`config.mk`:
```
export PLATFORM = asap7
export DESIGN_NAME = decode_stage_pipe
export DESIGN_NICKNAME = d
export VERILOG_FILES = /design/src/rtl/decode_pkg.sv /design/src/rtl/regfile_2r1w.sv /design/src/rtl/decode_stage_pipe.sv
export SDC_FILE = /design/constraint.sdc
export NUM_CORES = 2
export LEC_CHECK = 0
export ABC_AREA = 1
export BUFFER_PORTS_ARGS = -buffer_cell BUFx2_ASAP7_75t_R
export CELL_PAD_IN_SITES_DETAIL_PLACEMENT = 0
export CELL_PAD_IN_SITES_GLOBAL_PLACEMENT = 1
export CORE_UTILIZATION = 39
export CORNER = TC
export CTS_CLUSTER_SIZE = 8
export DETAILED_ROUTE_END_ITERATION = 6
export PLACE_DENSITY_LB_ADDON = 0.1
export SYNTH_ARGS = -nofsm -noshare
export SYNTH_HDL_FRONTEND = slang
export SYNTH_HIERARCHICAL = 1
export SYNTH_MINIMUM_KEEP_SIZE = 0
export SYNTH_SLANG_ARGS = --single-unit
```
`constraint.sdc`:
```
# times in ps, capacitances in fF
create_clock -name clk -period 345 [get_ports clk]
set_input_delay 69 -clock clk [delete_from_list [all_inputs] [get_ports clk]]
set_output_delay 69 -clock clk [all_outputs]
set_load 1 [all_outputs]
```
`src/rtl/decode_pkg.sv`:
```
// rtl/decode_pkg.sv - instruction field positions shared by the decode stage
package decode_pkg;
   localparam int INSTR_W = 32;
   localparam int RS_LSB  = 21;
   localparam int RT_LSB  = 16;
   localparam int RD_LSB  = 11;
endpackage

```
`src/rtl/regfile_2r1w.sv`:
```
// rtl/regfile_2r1w.sv - two asynchronous read ports, one synchronous write port
// R0 is hardwired to zero; reset clears every entry.
module regfile_2r1w #(
   parameter int DATA_W = 32,
   parameter int REG_AW = 5
) (
   input  logic              clk,
   input  logic              rst_n,
   input  logic [REG_AW-1:0] rd_a_addr,
   output logic [DATA_W-1:0] rd_a_data,
   input  logic [REG_AW-1:0] rd_b_addr,
   output logic [DATA_W-1:0] rd_b_data,
   input  logic              wr_en,
   input  logic [REG_AW-1:0] wr_addr,
   input  logic [DATA_W-1:0] wr_data
);
   localparam int DEPTH = 2 ** REG_AW;

   logic [DATA_W-1:0] mem [DEPTH];

   always_ff @(posedge clk or negedge rst_n) begin
      if (!rst_n) begin
         for (int i = 0; i < DEPTH; i++) begin
            mem[i] <= '0;
         end
      end else if (wr_en && (wr_addr != '0)) begin
         mem[wr_addr] <= wr_data;
      end
   end

   assign rd_a_data = (rd_a_addr == '0) ? '0 : mem[rd_a_addr];
   assign rd_b_data = (rd_b_addr == '0) ? '0 : mem[rd_b_addr];
endmodule

```
`src/rtl/decode_stage_pipe.sv`:
```
// rtl/decode_stage_pipe.sv - decode stage: field split, operand read, imm sign-extend, one output register
// Build option DECODE_BYPASS_EN: writeback forwarded into loading and held entries.
module decode_stage_pipe
   import decode_pkg::*;
#(
   parameter int DATA_W = 32,
   parameter int REG_AW = 5,
   parameter int IMM_W  = 16,
   parameter int PC_W   = 32
) (
   input  logic               clk,
   input  logic               rst_n,
   input  logic               in_valid,
   output logic               in_ready,
   input  logic [INSTR_W-1:0] instruction,
   input  logic [PC_W-1:0]    pc_in,
   input  logic               flush,
   input  logic               wr_en,
   input  logic [REG_AW-1:0]  wr_addr,
   input  logic [DATA_W-1:0]  wr_data,
   output logic               out_valid,
   input  logic               out_ready,
   output logic [PC_W-1:0]    pc_out,
   output logic [DATA_W-1:0]  dataA_out,
   output logic [DATA_W-1:0]  dataB_out,
   output logic [DATA_W-1:0]  sign_extend_out,
   output logic [REG_AW-1:0]  rd_out,
   output logic [REG_AW-1:0]  rs_out,
   output logic [REG_AW-1:0]  rt_out
);
   logic [REG_AW-1:0] rs;
   logic [REG_AW-1:0] rt;
   logic [REG_AW-1:0] rd;
   logic [IMM_W-1:0]  imm;
   logic [DATA_W-1:0] imm_sext;
   logic [DATA_W-1:0] rf_a;
   logic [DATA_W-1:0] rf_b;
   logic [DATA_W-1:0] op_a;
   logic [DATA_W-1:0] op_b;
   logic              load;
   logic              unused_instr;

   assign rs       = instruction[RS_LSB +: REG_AW];
   assign rt       = instruction[RT_LSB +: REG_AW];
   assign rd       = instruction[RD_LSB +: REG_AW];
   assign imm      = instruction[IMM_W-1:0];
   assign imm_sext = DATA_W'(signed'(imm));
   // opcode/funct bits are decoded downstream, not here
   assign unused_instr = ^instruction;

   regfile_2r1w #(
      .DATA_W (DATA_W),
      .REG_AW (REG_AW)
   ) u_regfile (
      .clk       (clk),
      .rst_n     (rst_n),
      .rd_a_addr (rs),
      .rd_a_data (rf_a),
      .rd_b_addr (rt),
      .rd_b_data (rf_b),
      .wr_en     (wr_en),
      .wr_addr   (wr_addr),
      .wr_data   (wr_data)
   );

`ifdef DECODE_BYPASS_EN
   assign op_a = (wr_en && (wr_addr == rs) && (rs != '0)) ? wr_data : rf_a;
   assign op_b = (wr_en && (wr_addr == rt) && (rt != '0)) ? wr_data : rf_b;
`else
   assign op_a = rf_a;
   assign op_b = rf_b;
`endif

   assign in_ready = !out_valid || out_ready;
   assign load     = in_valid && in_ready && !flush;

   always_ff @(posedge clk or negedge rst_n) begin
      if (!rst_n) begin
         out_valid       <= 1'b0;
         pc_out          <= '0;
         dataA_out       <= '0;
         dataB_out       <= '0;
         sign_extend_out <= '0;
         rd_out          <= '0;
         rs_out          <= '0;
         rt_out          <= '0;
      end else if (flush) begin
         out_valid <= 1'b0;
      end else if (load) begin
         out_valid       <= 1'b1;
         pc_out          <= pc_in;
         dataA_out       <= op_a;
         dataB_out       <= op_b;
         sign_extend_out <= imm_sext;
         rd_out          <= rd;
         rs_out          <= rs;
         rt_out          <= rt;
      end else if (out_ready) begin
         out_valid <= 1'b0;
      end else if (out_valid) begin
`ifdef DECODE_BYPASS_EN
         // a stalled entry tracks writebacks to its source registers
         if (wr_en && (wr_addr == rs_out) && (rs_out != '0)) begin
            dataA_out <= wr_data;
         end
         if (wr_en && (wr_addr == rt_out) && (rt_out != '0)) begin
            dataB_out <= wr_data;
         end
`endif
      end
   end
endmodule

```
`asap7_excerpts/config.mk`:
```
# Some lines of asap7/config.mk
# The design's config.mk overrides what is set with ?=.
export DONT_USE_CELLS          = *x1p*_ASAP7* *xp*_ASAP7*
export DONT_USE_CELLS          += SDF* ICG*
export IO_PLACER_H             ?= M4
export IO_PLACER_V             ?= M5
export PLACE_DENSITY ?= 0.60
export MIN_ROUTING_LAYER       ?= M2
export MIN_CLK_ROUTING_LAYER   ?= M4
export MAX_ROUTING_LAYER       ?= M7
```
`asap7_excerpts/tech.lef`:
```
# Some lines of asap7/lef/asap7_tech_1x_201209.lef
LAYER M2
  TYPE ROUTING ;
  DIRECTION HORIZONTAL ;
  WIDTH 0.018 ;
  PITCH 0.045 0.036 ;
END M2
LAYER M3
  TYPE ROUTING ;
  DIRECTION VERTICAL ;
  PITCH 0.036 ;
  WIDTH 0.018 ;
END M3
LAYER M4
  TYPE ROUTING ;
  DIRECTION HORIZONTAL ;
  PITCH 0.048 ;
  WIDTH 0.024 ;
END M4
LAYER M5
  TYPE ROUTING ;
  DIRECTION VERTICAL ;
  PITCH 0.048 ;
  WIDTH 0.024 ;
END M5
LAYER M6
  TYPE ROUTING ;
  DIRECTION HORIZONTAL ;
  PITCH 0.064 ;
  WIDTH 0.032 ;
END M6
LAYER M7
  TYPE ROUTING ;
  DIRECTION VERTICAL ;
  PITCH 0.064 ;
  WIDTH 0.032 ;
  TYPE ROUTING ;
  DIRECTION VERTICAL ;
END M7
# Some lines of asap7/lef/asap7sc7p5t_28_R_1x_220121a.lef
SITE asap7sc7p5t
  CLASS CORE ;
  SIZE 0.054 BY 0.270 ;
END asap7sc7p5t
```
`asap7_excerpts/setRC.tcl`:
```
# Some lines of asap7/setRC.tcl
# kohm/um and fF/um, for estimates until the routed wires are extracted.
set_layer_rc -layer M2 -resistance 4.62311E-02 -capacitance 1.84542E-01
set_layer_rc -layer M3 -resistance 3.63251E-02 -capacitance 1.53955E-01
set_layer_rc -layer M4 -resistance 2.03083E-02 -capacitance 1.89434E-01
set_layer_rc -layer M5 -resistance 1.93005E-02 -capacitance 1.71593E-01
set_layer_rc -layer M6 -resistance 1.18619E-02 -capacitance 1.76146E-01
set_layer_rc -layer M7 -resistance 1.25311E-02 -capacitance 1.47030E-01
set_wire_rc -signal -resistance 3.23151E-02 -capacitance 1.73323E-01
set_wire_rc -clock -resistance 5.13971E-02 -capacitance 1.44549E-01
```
`asap7_excerpts/cells.lib`:
```
/* Excerpt of the cell library that the flow read, with its values unchanged. It holds, for a
   selection of cell families, the type with the most total area after synthesis. It also covers
   part of the worst setup path after synthesis. Some of that path's arcs have their delay table,
   with only the index points near the path's slews and loads. Where several tables fit an arc's
   edges, the slowest sets its delay; tables that set no delay on this path are left out. All files
   have the units and conditions of the first. Everything else is left out. */
/* asap7/lib/NLDM/asap7sc7p5t_AO_RVT_TT_nldm_211120.lib.gz */
library (asap7sc7p5t_AO_RVT_TT_nldm_211120) {
  delay_model : table_lookup;
  capacitive_load_unit (1,ff);
  leakage_power_unit : "1pW";
  time_unit : "1ps";
  voltage_unit : "1V";
  nom_temperature : 25;
  nom_voltage : 0.7;
  operating_conditions (PVT_0P7V_25C) {
    process : 1;
    temperature : 25;
    voltage : 0.7;
  }
  lu_table_template (delay_template_7x7_x1) {
    variable_1 : input_net_transition;
    variable_2 : total_output_net_capacitance;
  }
  cell (AOI21x1_ASAP7_75t_R) {
    area : 0.11664;
    pin (Y) {
      direction : output;
      function : "(!A1 * !B) + (!A2 * !B)";
      timing () {
        related_pin : "B";
        timing_sense : negative_unate;
        timing_type : combinational;
        when : "(A1 * !A2)";
        cell_rise (delay_template_7x7_x1) {
          index_1 ("20, 40");
          index_2 ("0.72, 1.44, 2.88");
          values ( \
            "14.8806, 17.9231, 23.5692", \
            "19.17, 23.2923, 30.0869" \
          );
        }
      }
    }
    pin (A1) {
      direction : input;
      capacitance : 1.11252;
    }
    pin (A2) {
      direction : input;
      capacitance : 0.963289;
    }
    pin (B) {
      direction : input;
      capacitance : 1.13437;
    }
  }
}
/* asap7/lib/NLDM/asap7sc7p5t_INVBUF_RVT_TT_nldm_220122.lib.gz */
library (asap7sc7p5t_INVBUF_RVT_TT_nldm_211120) {
  lu_table_template (delay_template_7x7_x1) {
    variable_1 : input_net_transition;
    variable_2 : total_output_net_capacitance;
  }
  cell (BUFx3_ASAP7_75t_R) {
    area : 0.08748;
    pin (Y) {
      direction : output;
      function : "A";
      timing () {
        related_pin : "A";
        timing_sense : positive_unate;
        timing_type : combinational;
        cell_fall (delay_template_7x7_x1) {
          index_1 ("10, 20");
          index_2 ("2.88, 5.76, 11.52");
          values ( \
            "20.5664, 24.3236, 30.9962", \
            "24.2364, 27.9728, 34.4761" \
          );
        }
      }
    }
    pin (A) {
      direction : input;
      capacitance : 0.62959;
    }
  }
  cell (INVx3_ASAP7_75t_R) {
    area : 0.0729;
    pin (Y) {
      direction : output;
      function : "!A";
      timing () {
        related_pin : "A";
        timing_sense : negative_unate;
        timing_type : combinational;
        cell_fall (delay_template_7x7_x1) {
          index_1 ("10, 20");
          index_2 ("2.88, 5.76, 11.52");
          values ( \
            "8.34563, 11.4836, 17.7814", \
            "10.9878, 14.9703, 21.4408" \
          );
        }
      }
    }
    pin (A) {
      direction : input;
      capacitance : 1.76686;
    }
  }
}
/* asap7/lib/NLDM/asap7sc7p5t_OA_RVT_TT_nldm_211120.lib.gz */
library (asap7sc7p5t_OA_RVT_TT_nldm_211120) {
  lu_table_template (delay_template_7x7_x1) {
    variable_1 : input_net_transition;
    variable_2 : total_output_net_capacitance;
  }
  cell (OAI21x1_ASAP7_75t_R) {
    area : 0.11664;
    leakage_power () {
      value : 140.085;
    }
    pin (Y) {
      direction : output;
      function : "(!A1 * !A2) + (!B)";
      timing () {
        related_pin : "B";
        timing_sense : negative_unate;
        timing_type : combinational;
        when : "(!A1 * A2)";
        cell_rise (delay_template_7x7_x1) {
          index_1 ("10, 20");
          index_2 ("0.72, 1.44");
          values ( \
            "7.60253, 9.22537", \
            "10.0604, 12.2765" \
          );
        }
      }
    }
    pin (A1) {
      direction : input;
      capacitance : 1.1124;
    }
    pin (A2) {
      direction : input;
      capacitance : 0.952497;
    }
    pin (B) {
      direction : input;
      capacitance : 1.25069;
    }
  }
}
/* asap7/lib/NLDM/asap7sc7p5t_SEQ_RVT_TT_nldm_220123.lib */
library (asap7sc7p5t_SEQ_RVT_TT_nldm_220123) {
  cell (DFFASRHQNx1_ASAP7_75t_R) {
    area : 0.37908;
    leakage_power () {
      value : 288.555;
    }
    pin (QN) {
      direction : output;
      function : "IQN";
    }
    pin (CLK) {
      direction : input;
      capacitance : 0.462899;
    }
    pin (D) {
      direction : input;
      capacitance : 0.561679;
    }
    pin (RESETN) {
      direction : input;
      capacitance : 0.73979;
    }
    pin (SETN) {
      direction : input;
      capacitance : 1.07945;
    }
    ff (IQN,IQNN) {
      clear : "!SETN";
      clocked_on : "CLK";
      next_state : "!D";
      preset : "!RESETN";
    }
  }
}
/* asap7/lib/NLDM/asap7sc7p5t_SIMPLE_RVT_TT_nldm_211120.lib.gz */
library (asap7sc7p5t_SIMPLE_RVT_TT_nldm_211120) {
  lu_table_template (delay_template_7x7_x1) {
    variable_1 : input_net_transition;
    variable_2 : total_output_net_capacitance;
  }
  cell (NAND3x1_ASAP7_75t_R) {
    area : 0.16038;
    pin (Y) {
      direction : output;
      function : "(!A) + (!B) + (!C)";
      timing () {
        related_pin : "B";
        timing_sense : negative_unate;
        timing_type : combinational;
        cell_rise (delay_template_7x7_x1) {
          index_1 ("10, 20");
          index_2 ("0.72, 1.44, 2.88");
          values ( \
            "13.9522, 16.9927, 22.8846", \
            "17.5412, 20.597, 26.4551" \
          );
        }
      }
    }
    pin (A) {
      direction : input;
      capacitance : 1.29358;
    }
    pin (B) {
      direction : input;
      capacitance : 1.26033;
    }
    pin (C) {
      direction : input;
      capacitance : 1.208;
    }
  }
  cell (NOR2x1_ASAP7_75t_R) {
    area : 0.08748;
    leakage_power () {
      value : 82.0628;
    }
    pin (Y) {
      direction : output;
      function : "(!A * !B)";
      timing () {
        related_pin : "B";
        timing_sense : negative_unate;
        timing_type : combinational;
        cell_rise (delay_template_7x7_x1) {
          index_1 ("20, 40");
          index_2 ("0.72, 1.44");
          values ( \
            "12.2779, 15.8252", \
            "15.6756, 20.4139" \
          );
        }
      }
    }
    pin (A) {
      direction : input;
      capacitance : 1.00136;
    }
    pin (B) {
      direction : input;
      capacitance : 1.01718;
    }
  }
}
```
# Cells and area after synthesis, for the excerpt's cell types
# synth_cell_usage
lib_cell,n,total_area_um2
DFFASRHQNx1,1115,422.674
NOR2x1,1509,132.007
OAI21x1,834,97.278
AOI21x1,709,82.698
BUFx3,204,17.846
NAND3x1,2,0.321
INVx3,3,0.219
other types (20),4202,352.194
all cells,8578,1105.237

# Cell delays on the worst setup path before layout
# No wires, ideal clock.
# synth_path_start
path_kind,input -> register
input_arrival_ps,69.0
# synth_path_arcs
lib_cell,pins,edge_in_out,in_slew_ps,fanout,load_fF,arc_delay_ps,t_out_ps
BUFx6f,A->Y,rise->rise,0.0,9,8.95,17.7,86.7
INVx3,A->Y,rise->fall,17.4,4,3.16,10.7,97.4
BUFx3,A->Y,fall->fall,11.5,10,6.19,25.4,122.7
BUFx3,A->Y,fall->fall,18.4,10,6.57,28.3,151.1
BUFx4f,A->Y,fall->fall,19.3,10,11.32,30.7,181.8
AOI21x1,B->Y,fall->rise,23.5,1,1.25,18.0,199.8
OAI21x1,B->Y,rise->fall,22.1,1,1.21,14.6,214.4
NAND3x1,B->Y,fall->rise,18.1,1,1.10,18.5,232.9
AOI21x1,A1->Y,rise->fall,23.5,1,1.25,15.0,247.8
OAI21x1,B->Y,fall->rise,16.8,1,1.23,10.7,258.5
NOR3x1,B->Y,rise->fall,20.3,1,1.01,16.6,275.1
NOR2x1,B->Y,fall->rise,23.1,1,0.56,12.0,287.1
# synth_capture
arrival_time_ps,287.1
t_required_ps,322.2
setup_slack_ps,35.2

==> out/metrics.cfg <==
[cts]
clk_latency_ps = 124
htreeDepth = 4
clock-sinks = 1115
cts_made_buffers = 161
cts_root_buffer = BUFx16f
cts_tree = done
cts_buffer_depth = 4
clkTransAtPathRegs_ps = 11

[critical_path]
worstPathRequired_ps = 276
crit_arrival_ps = 263
cp-start-kind = flip-flop
criticalPathCategory = reg2out
cp-end-kind = output port
worst_path_largest_cell_delay_ps = 53
path_cells = INVx1 -> BUFx2
cp_slowest_cell = DFFASRHQNx1
path_max_fanout = 2

[placement]
dpl_cell_area_um2 = 1229
gp_congestion = 0.6117
hpwl_um = 28970
io_buffers = 245

[cells_and_area]
nets = 10520
regArea_um2 = 422.7
drive_above_1_share = 0.1991
fill_cells = 14930
post-route-util = 0.4679
n_antenna_cell = 0
final_area_um2 = 1317
multi_input_area_um2 = 585.0
area_delta_synth_final_pct = 19.17

[sta]
drv_slew = 0
fin_crit_sh = 0.9631
rsz0062_at_grt = no
tightest_slew_ps = 239.5
finalClockSkew_ps = 11.62
hold_violations = 0
finalSetupViolations = 0
max_freq_mhz = 3009
min_period_ps = 332.3
slew_headroom = 0.2515

[pwr]
cellLeakagePower_uw = 0.9801
p_per_area_nw_per_um2 = 11310
power_uw = 14900
ir_drop_mv = 5.465

[die]
die_w_um = 55.23
die_h_um = 55.23
initial_utilization = 0.3926
rows = 196
io-pin-count = 252
die_area_um2 = 3051
design.core.area_um2 = 2815

[logic_synthesis]
async_reset_ff_frac = 1.000
yosysWarningCount = 33
syn_area_um2 = 1105
synth-main-ff-cell = DFFASRHQNx1
syn_inst = 8578
synth_top_area_share = 0.3824
syn_avg_cell_area_um2 = 0.1288
yosysMostFrequentCell = NOR2x1
yosys-top-cells-count = NOR2x1, DFFASRHQNx1, AO21x1
synth_area_leaders = DFFASRHQNx1, NOR2x1, OAI21x1, AO21x1, AOI21x1
yosysTopAreaCell = DFFASRHQNx1
yosysUniqueCellTypes = 27
ys_seq_elements = 1115
synth.yosys.seq_area_share = 0.3824

[job]
maxCapViolations = 0

[routing]
wl_um = 40360
drc = 0
ant_nets = 0
first_iter_violations = 1685
wl_per_cell_um = 3.664
num_vias = 88940
drtPass1Iterations = 4
via_per_inst = 8.076

[grt]
grt_usage = 0.1547
grt_pass1_wl_um = 54870
grt_pass1_vias = 73290
grt_overflow = 0
grt_max_degree = 70

[hold_path]
hold_class = in2reg

[status]
status = finished clean

==> logic make-up after synthesis <==
group,after synthesis,synth area share
other cells,2,0.00007915
flops,1115,0.3824
simple gates,2948,0.2485
buf+inv,1606,0.08824
compound gates,2907,0.2808
==> layout by cell type (no fill, tap or decap), types with 306 or more instances in the layout <==
| cell | count |
|---|---|
| AOI21x1 | 709 |
| TIEHIx1 | 1115 |
| NAND2x1 | 926 |
| BUFx2 | 453 |
| OAI21x1 | 834 |
| INVx1 | 850 |
| AO21x1 | 977 |
| DFFASRHQNx1 | 1115 |
| OA21x2 | 306 |
| NOR2x1 | 1509 |
| BUFx3 | 457 |
| BUFx6f | 352 |
==> registers in the layout, summed over array words and instances (netlist names) <==
signal and flops:
out_valid 1, rt_out 5, dataA_out 32, pc_out 32, u_regfile/mem 992, rs_out 5, sign_extend_out 16, dataB_out 32
==> where the power goes <==
part | total, uW | switching, uW | internal, uW
Clock | 6460 | 1840 | 4620
Sequential | 4630 | 495 | 4130
Combinational | 3820 | 2290 | 1530
Total | 14900 | 4620 | 10300
==> through the flow <==
step | setup slack [ps] | setup TNS [ps] | cells | hold WS (ps)
floorplan | 35.16 | 0 | 9691 | 47.84
global placement | -62.48 | -2847 | 10620 | 69.57
finish | 12.72 | 0 | 11010 | 17.44
global route | 2.189 | 0 | 11010 | 11.84
CTS | 0.5331 | 0 | 11010 | 0.06964
detailed placement | -62.82 | -2824 | 10620 | 69.89
==> per-layer routing <==
layer | global-route usage | vias to the layer above | routed length (um)
M1 | - | 29920 | -
M6 | 0 | 0 | 3
M3 | 0.3079 | 6053 | 19120
M7 | 0 | - | 0
M2 | 0.3837 | 52510 | 15790
M5 | 0.01572 | 2 | 589
M4 | 0.05010 | 466 | 4855
==> cell type report <==
type | count | area share
tap | 590 | 0.01306
tie | 1115 | 0.03703
sequential | 1115 | 0.3209
inverter | 871 | 0.02972
multi-input combinational | 5855 | 0.4441
timing repair buffer | 1296 | 0.1009
clock inverter | 6 | 0.0009742
clock buffer | 165 | 0.05329
==> final timing paths <==
kind                                     from            endpoint  slack, ps  cells past startpoint
worst max-delay path            dataB_out[18]       dataB_out[18]         13                      2
worst min-delay path               wr_data[3]  u_regfile/mem[387]         17                      3
worst max register to register      out_valid          pc_out[28]         34                      5
worst min register to register      rs_out[2]           rs_out[2]         69                      3
max in group asynchronous               rst_n  u_regfile/mem[116]        193                      4
min in group asynchronous               rst_n          pc_out[25]         25                      3
==> what timing repair did <==
item                                    in CTS  in global routing
resized for setup                           11                  0
endpoints found under the setup margin      26                  0
endpoints found under the hold margin      343                  0
hold buffers                               219                  0
setup buffers                                1                  0
==> worst max-delay path: cells and delay by family, from the launching register on <==
kind / cells / cell delay, ps
buf+inv: 2 / 82
flops: 1 / 53
Note: power is estimated with default switching activity, not from simulation.
